## src/rtl/retire_unit.sv

```systemverilog
// Retire unit: consumes in-order ROB commits, maintains the committed arch->phys map,
// frees superseded tags, releases committed stores and sequences exception flush/redirect.
// Optional macro RETIRE_PERF_CNT_EN adds perf_loads/perf_stores/perf_branches counters.
module retire_unit #(
  parameter int          ISSUE_W    = 2,
  parameter int          ROB_SIZE   = 16,
  parameter int          PHYS_REGS  = 64,
  parameter int          STQ_PEND   = 8,
  parameter logic [31:0] EXC_VECTOR = 32'h0000_0100,
  localparam int         IDX_W      = $clog2(ROB_SIZE),
  localparam int         PREG_W     = $clog2(PHYS_REGS)
) (
  input  logic                           clk,
  input  logic                           reset_n,
  input  logic [ISSUE_W-1:0]             commit_valid,
  input  logic [ISSUE_W-1:0][4:0]        commit_arch_rd,
  input  logic [ISSUE_W-1:0][PREG_W-1:0] commit_phys_rd,
  input  logic [ISSUE_W-1:0]             commit_exception,
  input  logic [ISSUE_W-1:0]             commit_is_store,
  input  logic [ISSUE_W-1:0]             commit_is_load,
  input  logic [ISSUE_W-1:0]             commit_is_branch,
  input  logic [ISSUE_W-1:0][31:0]       commit_pc,
  output logic [ISSUE_W-1:0]             free_en,
  output logic [ISSUE_W-1:0][PREG_W-1:0] free_tag,
  output logic                           store_rel_valid,
  input  logic                           store_rel_ready,
  output logic                           flush_en,
  output logic [IDX_W-1:0]               flush_ptr,
  output logic                           redirect_valid,
  input  logic                           redirect_ready,
  output logic [31:0]                    redirect_pc,
  output logic [31:0]                    epc,
  output logic [31:0]                    instret,
  output logic                           store_ovf_err
`ifdef RETIRE_PERF_CNT_EN
  ,
  output logic [31:0]                    perf_loads,
  output logic [31:0]                    perf_stores,
  output logic [31:0]                    perf_branches
`endif
);

  localparam int CNT_W  = $clog2(ISSUE_W + 1);
  localparam int PEND_W = $clog2(STQ_PEND + 1);

  typedef enum logic [1:0] {RUN, FLUSH, REDIR} state_t;

  state_t                           state, state_n;
  logic [PREG_W-1:0]                amt   [32];
  logic [PREG_W-1:0]                amt_n [32];
  logic [IDX_W-1:0]                 retire_ptr;
  logic [PEND_W-1:0]                pend_cnt, pend_n;
  logic [ISSUE_W-1:0]               free_en_n;
  logic [ISSUE_W-1:0][PREG_W-1:0]   free_tag_n;
  logic [CNT_W-1:0]                 ret_cnt, consumed;
  logic                             fault, stop, pop, ovf_n;
  logic [31:0]                      epc_n;
`ifdef RETIRE_PERF_CNT_EN
  logic [CNT_W-1:0]                 ld_cnt, st_cnt, br_cnt;
`else
  logic                             unused_class_bits;
  assign unused_class_bits = ^{commit_is_load, commit_is_branch};
`endif

  function automatic logic [IDX_W-1:0] ptr_add(input logic [IDX_W-1:0] p,
                                               input logic [CNT_W-1:0] n);
    logic [IDX_W:0] s;
    s = {1'b0, p} + (IDX_W+1)'(n);
    if (s >= (IDX_W+1)'(ROB_SIZE)) s = s - (IDX_W+1)'(ROB_SIZE);
    return s[IDX_W-1:0];
  endfunction

  assign store_rel_valid = (pend_cnt != '0);
  assign pop             = store_rel_valid & store_rel_ready;

  always_ff @(posedge clk or negedge reset_n) begin
    if (!reset_n) state <= RUN;
    else          state <= state_n;
  end

  always_comb begin
    state_n        = state;
    flush_en       = 1'b0;
    redirect_valid = 1'b0;
    redirect_pc    = '0;
    case (state)
      RUN:   if (fault) state_n = FLUSH;
      FLUSH: begin
        flush_en = 1'b1;
        state_n  = REDIR;
      end
      REDIR: begin
        redirect_valid = 1'b1;
        redirect_pc    = EXC_VECTOR;
        if (redirect_ready) state_n = RUN;
      end
      default: state_n = RUN;
    endcase
  end

  // Lane scan: oldest lane first, map updates visible to younger lanes in the same cycle
  always_comb begin
    amt_n      = amt;
    free_en_n  = '0;
    free_tag_n = '0;
    ret_cnt    = '0;
    consumed   = '0;
    fault      = 1'b0;
    stop       = 1'b0;
    epc_n      = epc;
    ovf_n      = store_ovf_err;
    pend_n     = pend_cnt - PEND_W'(pop);
`ifdef RETIRE_PERF_CNT_EN
    ld_cnt     = '0;
    st_cnt     = '0;
    br_cnt     = '0;
`endif
    if (state == RUN) begin
      for (int k = 0; k < ISSUE_W; k++) begin
        if (!stop) begin
          if (!commit_valid[k]) begin
            stop = 1'b1;
          end else begin
            consumed = consumed + CNT_W'(1);
            if (commit_exception[k]) begin
              fault = 1'b1;
              stop  = 1'b1;
              epc_n = commit_pc[k];
            end else begin
              if (commit_arch_rd[k] != 5'd31) begin
                free_en_n[k]                = 1'b1;
                free_tag_n[k]               = amt_n[commit_arch_rd[k]];
                amt_n[commit_arch_rd[k]]    = commit_phys_rd[k];
              end
              ret_cnt = ret_cnt + CNT_W'(1);
              if (commit_is_store[k]) begin
                if (pend_n < PEND_W'(STQ_PEND)) pend_n = pend_n + PEND_W'(1);
                else                            ovf_n  = 1'b1;
              end
`ifdef RETIRE_PERF_CNT_EN
              if (commit_is_load[k])   ld_cnt = ld_cnt + CNT_W'(1);
              if (commit_is_store[k])  st_cnt = st_cnt + CNT_W'(1);
              if (commit_is_branch[k]) br_cnt = br_cnt + CNT_W'(1);
`endif
            end
          end
        end
      end
    end
  end

  always_ff @(posedge clk or negedge reset_n) begin
    if (!reset_n) begin
      for (int i = 0; i < 32; i++) amt[i] <= PREG_W'(i);
      retire_ptr    <= '0;
      pend_cnt      <= '0;
      free_en       <= '0;
      free_tag      <= '0;
      flush_ptr     <= '0;
      epc           <= '0;
      instret       <= '0;
      store_ovf_err <= 1'b0;
    end else begin
      amt           <= amt_n;
      retire_ptr    <= ptr_add(retire_ptr, consumed);
      pend_cnt      <= pend_n;
      free_en       <= free_en_n;
      free_tag      <= free_tag_n;
      epc           <= epc_n;
      instret       <= instret + 32'(ret_cnt);
      store_ovf_err <= ovf_n;
      if (fault) flush_ptr <= ptr_add(retire_ptr, consumed);
    end
  end

`ifdef RETIRE_PERF_CNT_EN
  always_ff @(posedge clk or negedge reset_n) begin
    if (!reset_n) begin
      perf_loads    <= '0;
      perf_stores   <= '0;
      perf_branches <= '0;
    end else begin
      perf_loads    <= perf_loads    + 32'(ld_cnt);
      perf_stores   <= perf_stores   + 32'(st_cnt);
      perf_branches <= perf_branches + 32'(br_cnt);
    end
  end
`endif

endmodule
```

## config.mk

```make
export PLATFORM = asap7
export DESIGN_NAME = retire_unit
export DESIGN_NICKNAME = d
export VERILOG_FILES = /design/src/rtl/retire_unit.sv
export SDC_FILE = /design/constraint.sdc
export NUM_CORES = 1
export LEC_CHECK = 0
export BUFFER_PORTS_ARGS = -buffer_cell BUFx2_ASAP7_75t_R
export CAP_MARGIN = 30
export CORE_UTILIZATION = 41
export CORNER = BC
export CTS_CLUSTER_DIAMETER = 50
export CTS_CLUSTER_SIZE = 40
export DETAILED_ROUTE_END_ITERATION = 7
export PLACE_DENSITY = 0.66
export SLEW_MARGIN = 20
export SYNTH_ARGS = -nofsm -noshare
export SYNTH_HDL_FRONTEND = slang
export SYNTH_SLANG_ARGS = --single-unit
```

## constraint.sdc

```tcl
# times in ps, capacitances in fF
create_clock -name clk -period 296 [get_ports clk]
set_input_delay 14.8 -clock clk [delete_from_list [all_inputs] [get_ports clk]]
set_output_delay 14.8 -clock clk [all_outputs]
set_load 3 [all_outputs]
```

==> impl_metrics.ini, run 1 <==
[placed_design]
dpl_cell_area_um2 = 327
portBuffers = 182
place_hpwl_um = 6900
placedCellCount = 2970
place_congestion = 0.666

[route]
wl_m3_um = 4880
vias_per_cell = 9.14
drt_first_pass_iters = 4
drt-wirelength-per-cell_um = 3.28
postRouteAntennaNets = 0
first_iter_violations = 1114
finalWirelength_um = 10400
wl_m4_um = 2090
dr_total_vias = 29017
wl_m2_um = 3040
drc = 0

[setup_path]
slowest_stage = DFFASRHQNx1
path_buf_inv = 5
worst-path-stages = 10
end_kind = register
cpMostUsedCell = BUFx2
startpoint_type = register
required_ps = 347
path_max_fanout = 73
cp_top_family = buffers and inverters
arrival_ps = 338
reg2regPathDepth = 10
crit_chain = BUFx4f > AND2x2 > NAND2x1 > INVx1 > OAI21x1 > BUFx3 > AO221x1 > BUFx2 > OA21x2 > BUFx2
path_class = reg2reg
cpPeakStageDelay_ps = 53

[grt]
grt_max_degree = 183
grt_pass1_wl_um = 15000
grt_pass1_vias = 24623
grt_usage_pct = 13.9
overflow = 0

[timing]
final-setup-viol-count = 0
layout_min_cycle_time_ps = 287
fin_worst_skew_ps = 9.05
drv_slew = 0
tightest_slew_ps = 180
max_freq_mhz = 3490
rsz0062_at_grt = no
slew_headroom_pct = 43.8
setup_tns_ps = 0
hold_violations = 0
period_share_pct = 96.9

[cts]
cts_buffers = 10
htree_levels = 1
cts.sinks = 279
clockRootBuffer = BUFx8
cts_tree = built
clock_path_buffers = 3
path_clk_slew_ps = 24
clock_latency_ps = 69

[outcome]
status = complete, no violations

[synthesis]
syn_area_um2 = 302
syn_inst = 2407
ys_types = 38
ys_seq_area_share_pct = 35.0
ys.flop_type = DFFASRHQNx1
synth_commonest_cells = AO32x1 (372), INVx1 (295), BUFx2 (284)
synth_top_cell_area_share_pct = 35.0
syn_area_per_cell_um2 = 0.126
synth.area.top_cells = DFFASRHQNx1 (35%), AO32x1 (14%), BUFx2 (6.8%)
async_reset_ff_share_pct = 100
ys_warn_count = 1
ys_ff_latch = 279
yosysTopAreaCell = DFFASRHQNx1
yosysMostFrequentCell = AO32x1

[floorplan]
die_area_um2 = 850
fp.dieW_um = 29.2
design.core.area_um2 = 732
rows = 100
initial_utilization_pct = 41.3
die_h_um = 29.2
pin_count = 218

[finish]
area_growth_syn_to_layout_pct = 14.0
fin_cells = 3173
drive_above_1_share_pct = 30.1
antenna_cells = 0
fill_cells = 3642
layout.area.seq_um2 = 106
fin_area_um2 = 345
fin_nets = 3022
multiInputGateArea_um2 = 163

[power_and_ir_drop]
powerDensity_nw_per_um2 = 12000
irDropWorstVdd_mv = 6.77
total_power_mw = 4.14
power.leakage_nw = 188

[job]
cap_violations = 0

[min_path]
hp-class = in2async
## per-stage QoR
stage | hold slack [ps] | util (%) | setup WS, ps
finish | 1.45 | 47.1 | 9.29
global route | 0.933 | 47.1 | 1.91
CTS | 0.361 | 47.0 | 6.35
detailed placement | 20.5 | 44.7 | 14.0
global placement | 19.7 | 44.7 | 14.4
floorplan | -11.0 | - | -7.43
## cell families after synthesis
kind of cell / synth area share, %
flip-flops: 35.0
AO/OA/AOI/OAI: 34.6
AND/OR/NAND/NOR: 17.2
buffers and inverters: 11.2
XOR/XNOR: 1.99
adder cells (fa/ha/maj): 0.0434
other: 0.0289
## repair_timing
item | in CTS | in global routing
endpoints found under the hold margin | 178 | 1
setup buffers | 0 | 0
resized for setup | 0 | 2
hold buffers | 188 | 1
setup endpoints to repair | 0 | 22
## layer usage
metal / part of all wire (%) / up-vias / track usage [%]
M7: 0 / - / 0
M6: 0.14 / 0 / 0
M5: 3.7 / 15 / 2.76
M4: 20 / 391 / 5.97
M3: 47 / 3716 / 27.7
M2: 29 / 15230 / 31.8
M1: - / 9665 / -
## power breakdown
part,switching (mW),internal (mW),leakage [nW]
Clock,0.456,0.300,3.11
Combinational,0.990,0.800,155
Sequential,0.166,1.43,29.9
Total,1.61,2.53,188
## worst reg2reg max path: stages, from the launching register on
cell and delay, ps:
DFFASRHQNx1 53, BUFx4f 33, AND2x2 36, NAND2x1 15, INVx1 11, OAI21x1 8
BUFx3 31, AO221x1 41, BUFx2 15, OA21x2 16, BUFx2 14
## sequential cells by signal (all words and copies together) (netlist names)
signal         flops
free_en            2
free_tag          12
flush_ptr          4
state              2
store_ovf_err      1
amt              186
instret           32
retire_ptr         4
epc               32
pend_cnt           4
## layout by cell type (no fill, tap or decap), types with 63 or more instances in the layout
cell type / n
OA21x2: 99
TIEHIx1: 279
DFFASRHQNx1: 279
NAND2x1: 161
AND3x1: 139
OR3x1: 63
INVx1: 295
BUFx3: 72
OA211x2: 127
AO32x1: 372
AO21x1: 196
AND2x2: 97
BUFx2: 370
## layout make-up
| cell class | count | area share, % |
|---|---|---|
| clock buffers | 12 | 0.918 |
| inverters | 296 | 3.76 |
| multi-input cells | 1545 | 47.2 |
| flip-flops and latches | 279 | 30.7 |
| well taps | 251 | 2.12 |
| tie cells | 310 | 3.93 |
| repair buffers | 480 | 11.4 |
## final timing paths
check | start | to | slack [ps]
min reg2reg | instret[17] | instret[17] | 46
min | reset_n | free_tag[3] | 1
min in group clk | commit_valid[0] | retire_ptr[0] | 3
max reg2reg | state[1] | epc[11] | 9
max | state[1] | epc[11] | 9
max in group asynchronous | reset_n | amt[20] | 198
Note: power is estimated with default switching activity, not from simulation.
==> run 2, diff against run 1 <==
--- a/config.mk
+++ b/config.mk
@@ -5,6 +5,7 @@
 export SDC_FILE = /design/constraint.sdc
 export NUM_CORES = 1
 export LEC_CHECK = 0
+export ABC_AREA = 1
 export BUFFER_PORTS_ARGS = -buffer_cell BUFx2_ASAP7_75t_R
 export CAP_MARGIN = 30
 export CORE_UTILIZATION = 41
@@ -12,8 +13,9 @@
 export CTS_CLUSTER_DIAMETER = 50
 export CTS_CLUSTER_SIZE = 40
 export DETAILED_ROUTE_END_ITERATION = 7
-export PLACE_DENSITY = 0.66
+export PLACE_DENSITY = 0.65
 export SLEW_MARGIN = 20
 export SYNTH_ARGS = -nofsm -noshare
 export SYNTH_HDL_FRONTEND = slang
 export SYNTH_SLANG_ARGS = --single-unit
+export TNS_END_PERCENT = 30
==> run 2 against run 1 <==
Compared with the run above: critical path depth is the same; sequential cell count is the same; non-clock buffer count grew 19; sequential power grew 72%; clock skew shrank 2.1 ps; critical endpoint is now instret[13]; largest power group unchanged; highest routed layer unchanged.
==> impl_metrics.ini, run 2 <==
[grt]
grt_usage_pct = 13.1
grt_pass1_wl_um = 15100
overflow = 0
grt_max_degree = 83
grt_pass1_vias = 25211

[synthesis]
yosysMostFrequentCell = OAI21x1
syn_inst = 2521
ys_seq_area_share_pct = 31.6
synth.area.top_cells = DFFASRHQNx1 (32%), OAI21x1 (14%), NOR2x1 (8.7%)
synth_top_cell_area_share_pct = 31.6
async_reset_ff_share_pct = 100
ys.flop_type = DFFASRHQNx1
ys_types = 42
yosysTopAreaCell = DFFASRHQNx1
ys_warn_count = 1
synth_commonest_cells = OAI21x1 (394), NOR2x1 (335), DFFASRHQNx1 (279)
syn_area_um2 = 335
syn_area_per_cell_um2 = 0.133
ys_ff_latch = 279

[route]
dr_total_vias = 28191
vias_per_cell = 8.33
first_iter_violations = 604
drc = 0
drt-wirelength-per-cell_um = 3.12
drt_first_pass_iters = 4
postRouteAntennaNets = 0
finalWirelength_um = 10500

[placed_design]
place_hpwl_um = 7210
portBuffers = 182
dp_slack_ps = 23.0
place_congestion = 0.618

[cts]
cts.sinks = 279
ctsResizeCount = 0
cts_buffers = 10
clock_path_buffers = 3
cts_tree = built
cts_setup_buffers = 0
clockRootBuffer = BUFx8
htree_levels = 1
path_clk_slew_ps = 24
clock_latency_ps = 67

[floorplan]
design.core.area_um2 = 808
initial_utilization_pct = 41.4
fp.dieW_um = 30.6
die_area_um2 = 935
die_h_um = 30.6
pin_count = 218
rows = 105

[power_and_ir_drop]
powerDensity_nw_per_um2 = 18800
power.leakage_nw = 202
p_clk_share_pct = 10.7
power_switching_mw = 3.10
p_comb_share_pct = 51.3
irDropWorstVdd_mv = 7.30
internal_power_mw = 4.07
total_power_mw = 7.18
pwr-share-seq_pct = 38.0
swShare_pct = 43.3

[timing]
period_share_pct = 93.8
fin_worst_skew_ps = 6.98
rsz0062_at_grt = no
setup_tns_ps = 0
tightest_slew_ps = 262
slew_headroom_pct = 18.2
layout_min_cycle_time_ps = 278
fin_ws_ps = 18.4
whs_ps = 2.32
final-setup-viol-count = 0
max_freq_mhz = 3600
drv_slew = 0
hold_violations = 0

[setup_path]
required_ps = 346
path_class = reg2reg
arrival_ps = 327
startpoint_type = register
cpPeakStageDelay_ps = 57
path_max_fanout = 8
slowest_stage = DFFASRHQNx1
crit_chain = NAND2x2 > INVx3 > NAND2x1 > AO21x1 > NOR2x2 > AND2x2 > NAND2x1 > NOR2x1 > AND2x2 > XOR2x2
rrSetupSlack_ps = 18
end_kind = register

[outcome]
status = complete, no violations

[finish]
area_growth_syn_to_layout_pct = 13.9
antenna_cells = 0
top_regs = amt x186, epc x32, instret x32
mostFrequentLayoutCells = OAI21x1 (394), BUFx2 (389), NOR2x1 (333)
drive_above_1_share_pct = 28.7
final_common_cell = OAI21x1
final_util_pct = 47.2
fin_nets = 3221
largest_reg_flops = 186
regMostFlops = amt
fill_cells = 4090

[job]
cap_violations = 0

[min_path]
hp-class = in2reg
-- run 2: cell types whose count changed after synthesis, sizes merged, moves of 66 or more --
cell,before,now
OAI21,35,394
AO32,372,35
NOR2,45,348
AOI22,0,173
OA211,127,5
INV,296,179
AO21,196,88
OA21,99,185
AND3,139,56
BUF,285,219
-- run 2: per-stage QoR --
stage / instance area, µm² / cells
final: 382 / 3384
after detailed placement: 363 / 3164
after global placement: 363 / 3164
after global routing: 382 / 3384
after floorplan: 348 / 2829
after CTS: 381 / 3382
-- run 2: per-layer routing --
layer / wire length (µm) / track usage [%]
M2: 3440 / 29.2
M3: 5300 / 27.7
M4: 1400 / 4.09
M5: 391 / 2.79
M6: 8 / 0
M7: 0 / 0
-- run 2: cell families after synthesis --
group | count (synthesis) | synth area share, %
other cells | 2 | 0.0261
xor+xnor | 40 | 1.92
flops | 279 | 31.6
simple gates | 751 | 21.2
compound gates | 1051 | 37.7
buf+inv | 398 | 7.64
-- run 2: worst paths after layout --
check	cells past startpoint	from	to
setup / recovery	10	state[1]	instret[13]
hold / removal	5	commit_pc[28]	epc[28]
setup reg to reg	10	state[1]	instret[13]
hold reg to reg	1	amt[99]	amt[99]
max in group asynchronous	7	reset_n	amt[39]
min in group asynchronous	6	reset_n	amt[69]
-- run 2: area by class of cell --
cell class                 instances  area (µm²)  share of cell area [%]
clock buffer                      12        3.16                   0.829
timing repair buffer             499        39.7                    10.4
tap                              263        7.67                    2.01
sequential                       279         106                    27.7
multi-input combinational       1842         204                    53.4
inverter                         179        8.09                    2.12
tie                              310        13.6                    3.55
-- run 2: what timing repair did --
item                                    4_1_cts  5_1_grt
hold endpoints to repair                    358        1
hold buffers                                206        1
endpoints found under the setup margin        0        1
-- run 2: power groups by stage --
| stage | combinational [mW] | clock, mW | sequential, mW |
|---|---|---|---|
| after floorplan | 3.05 | 0 | 2.69 |
| after global placement | 3.46 | 0 | 2.74 |
| after detailed placement | 3.50 | 0 | 2.76 |
| after CTS | 3.61 | 0.774 | 2.72 |
| after global routing | 3.79 | 0.806 | 2.76 |
| final | 3.68 | 0.770 | 2.73 |
-- run 2: worst max-delay path, delay by kind of cell, from the launching register on --
family                    cells  cell delay (ps)
and+or+nand+nor               7              142
xor gates and xnor gates      1               24
AOI/OAI and AO/OA             1               22
buffers and inverters         1               14
DFF                           1               57
==> run 3, diff against run 2 <==
--- a/config.mk
+++ b/config.mk
@@ -5,7 +5,6 @@
 export SDC_FILE = /design/constraint.sdc
 export NUM_CORES = 1
 export LEC_CHECK = 0
-export ABC_AREA = 1
 export BUFFER_PORTS_ARGS = -buffer_cell BUFx2_ASAP7_75t_R
 export CAP_MARGIN = 30
 export CORE_UTILIZATION = 41
@@ -13,7 +12,7 @@
 export CTS_CLUSTER_DIAMETER = 50
 export CTS_CLUSTER_SIZE = 40
 export DETAILED_ROUTE_END_ITERATION = 7
-export PLACE_DENSITY = 0.65
+export PLACE_DENSITY = 0.66
 export SLEW_MARGIN = 20
 export SYNTH_ARGS = -nofsm -noshare
 export SYNTH_HDL_FRONTEND = slang
==> run 3 against run 2 <==
Compared with the run above: combinational power shrank 51%; clock skew grew 0.61 ps; clock power shrank 2%; first-iteration DRC count grew 100%; non-clock buffer count shrank 13; global-route usage grew 0.79 points; wire length shrank 0.94%.
==> impl_metrics.ini, run 3 (same netlist as run 1, synthesis figures left out) <==
[outcome]
status = complete, no violations

[grt]
gr-usage-m3_pct = 27.5
grt_pass1_wl_um = 14900
gr-usage-m4_pct = 6.76
grt_max_degree = 183
grt_usage_pct = 13.9
grt_pass1_vias = 24609
overflow = 0
busiest_layer = M2
use_m2_pct = 31.2

[timing]
tightest_slew_ps = 258
rsz0062_at_grt = no
drv_slew = 0
period_share_pct = 97.9
fin_worst_skew_ps = 7.59
hold_violations = 0
slew_headroom_pct = 19.4
layout_min_cycle_time_ps = 290
whs_ps = 0.0866
max_freq_mhz = 3450
final-setup-viol-count = 0

[finish]
final_util_pct = 47.0
mostFrequentLayoutCells = AO32x1 (372), BUFx2 (367), INVx1 (295)
top_regs = amt x186, epc x32, instret x32
final_common_cell = AO32x1
antenna_cells = 0
drive_above_1_share_pct = 30.3
regMostFlops = amt
largest_reg_flops = 186
area_growth_syn_to_layout_pct = 13.8
fin_cells = 3179
fin_nets = 3028

[route]
dr_total_vias = 29114
postRouteAntennaNets = 0
finalWirelength_um = 10400
drc = 0
drt_first_pass_iters = 5
first_iter_violations = 1227
drt-wirelength-per-cell_um = 3.29
vias_per_cell = 9.16

[setup_path]
required_ps = 347
startpoint_type = register
path_class = reg2reg
rrSetupSlack_ps = 6
arrival_ps = 341
end_kind = register
path_max_fanout = 65

[power_and_ir_drop]
power.leakage_nw = 187
pwr-share-seq_pct = 38.5
p_clk_share_pct = 18.3
swShare_pct = 39.1
p_comb_share_pct = 43.2
powerDensity_nw_per_um2 = 12000
internal_power_mw = 2.52
irDropWorstVdd_mv = 6.25
power_switching_mw = 1.62

[placed_design]
place_hpwl_um = 6970
placedCellCount = 2981
portBuffers = 182
place_congestion = 0.687

[cts]
htree_levels = 1
clock_path_buffers = 3
path_clk_slew_ps = 25
clock_latency_ps = 69
clockRootBuffer = BUFx8
cts_tree = built
cts.sinks = 279
cts_buffers = 10

[floorplan]
rows = 100
pin_count = 218
die_h_um = 29.2
fp.dieW_um = 29.2
die_area_um2 = 850
initial_utilization_pct = 41.3
design.core.area_um2 = 732

[min_path]
hp-class = in2async

[job]
cap_violations = 0
==> run 3: changes by cell type in the layout (fill, tap and decap cells not counted), moves of 108 or more <==
cell     delta
OAI21x1   -359
AO32x1    +337
NOR2x1    -288
AOI22x1   -173
INVx1     +128
OA211x2   +122
AO21x1    +108
==> run 3: final timing paths <==
check                                    to  depth (start not counted)            start
min in group clk                pend_cnt[1]                          5  store_rel_ready
max in group asynchronous           amt[88]                          6          reset_n
worst min register to register  instret[30]                          2      instret[30]
worst max-delay path                 epc[9]                         10         state[1]
worst max register to register       epc[9]                         10         state[1]
worst min-delay path               amt[147]                          5          reset_n
==> run 3: final cells by class <==
type / instances / area, µm²
Fill cell: 3635 / 388
Multi-Input combinational cell: 1545 / 163
Sequential cell: 279 / 106
Timing Repair Buffer: 486 / 38.6
Tie cell: 310 / 13.6
Inverter: 296 / 13.0
Tap cell: 251 / 7.32
Clock buffer: 12 / 3.16
==> run 3: critical path, cell delays in order (launching register included) <==
cell and delay, ps:
DFFASRHQNx1 51, BUFx4 40, AND2x2 34, NAND2x1 15
INVx1 11, OAI21x1 8, BUFx3 33, AO221x1 27
BUFx2 14, OA21x2 15, BUFx2 12
==> run 3: timing repair <==
item	CTS	global route
setup buffers	0	0
resized for setup	0	1
hold buffers	185	1
setup endpoints to repair	0	9
hold endpoints to repair	194	1
==> run 3: routing by layer <==
layer	share of wire (%)	vias to the layer above	wire length, µm
M4	20	408	2140
M6	0.13	0	14
M1	-	9677	-
M7	0	-	0
M3	47	3757	4870
M2	29	15262	3020
M5	3.8	10	401
==> run 3: power by group through the flow <==
stage	Combinational (mW)	Clock (mW)	Sequential (mW)
global placement	1.61	0	1.62
CTS	1.74	0.756	1.59
global route	1.83	0.788	1.60
floorplan	1.28	0	1.60
finish	1.79	0.755	1.59
detailed placement	1.62	0	1.62
==> run 3: metrics by stage <==
stage | area [µm²] | setup slack (ps) | power (mW) | TNS [ps]
floorplan | 316 | -7.63 | 2.88 | -38.7
global placement | 327 | 15.9 | 3.23 | 0
detailed placement | 327 | 16.7 | 3.24 | 0
CTS | 344 | 8.52 | 4.09 | 0
global route | 344 | 1.48 | 4.23 | 0
finish | 344 | 6.17 | 4.13 | 0
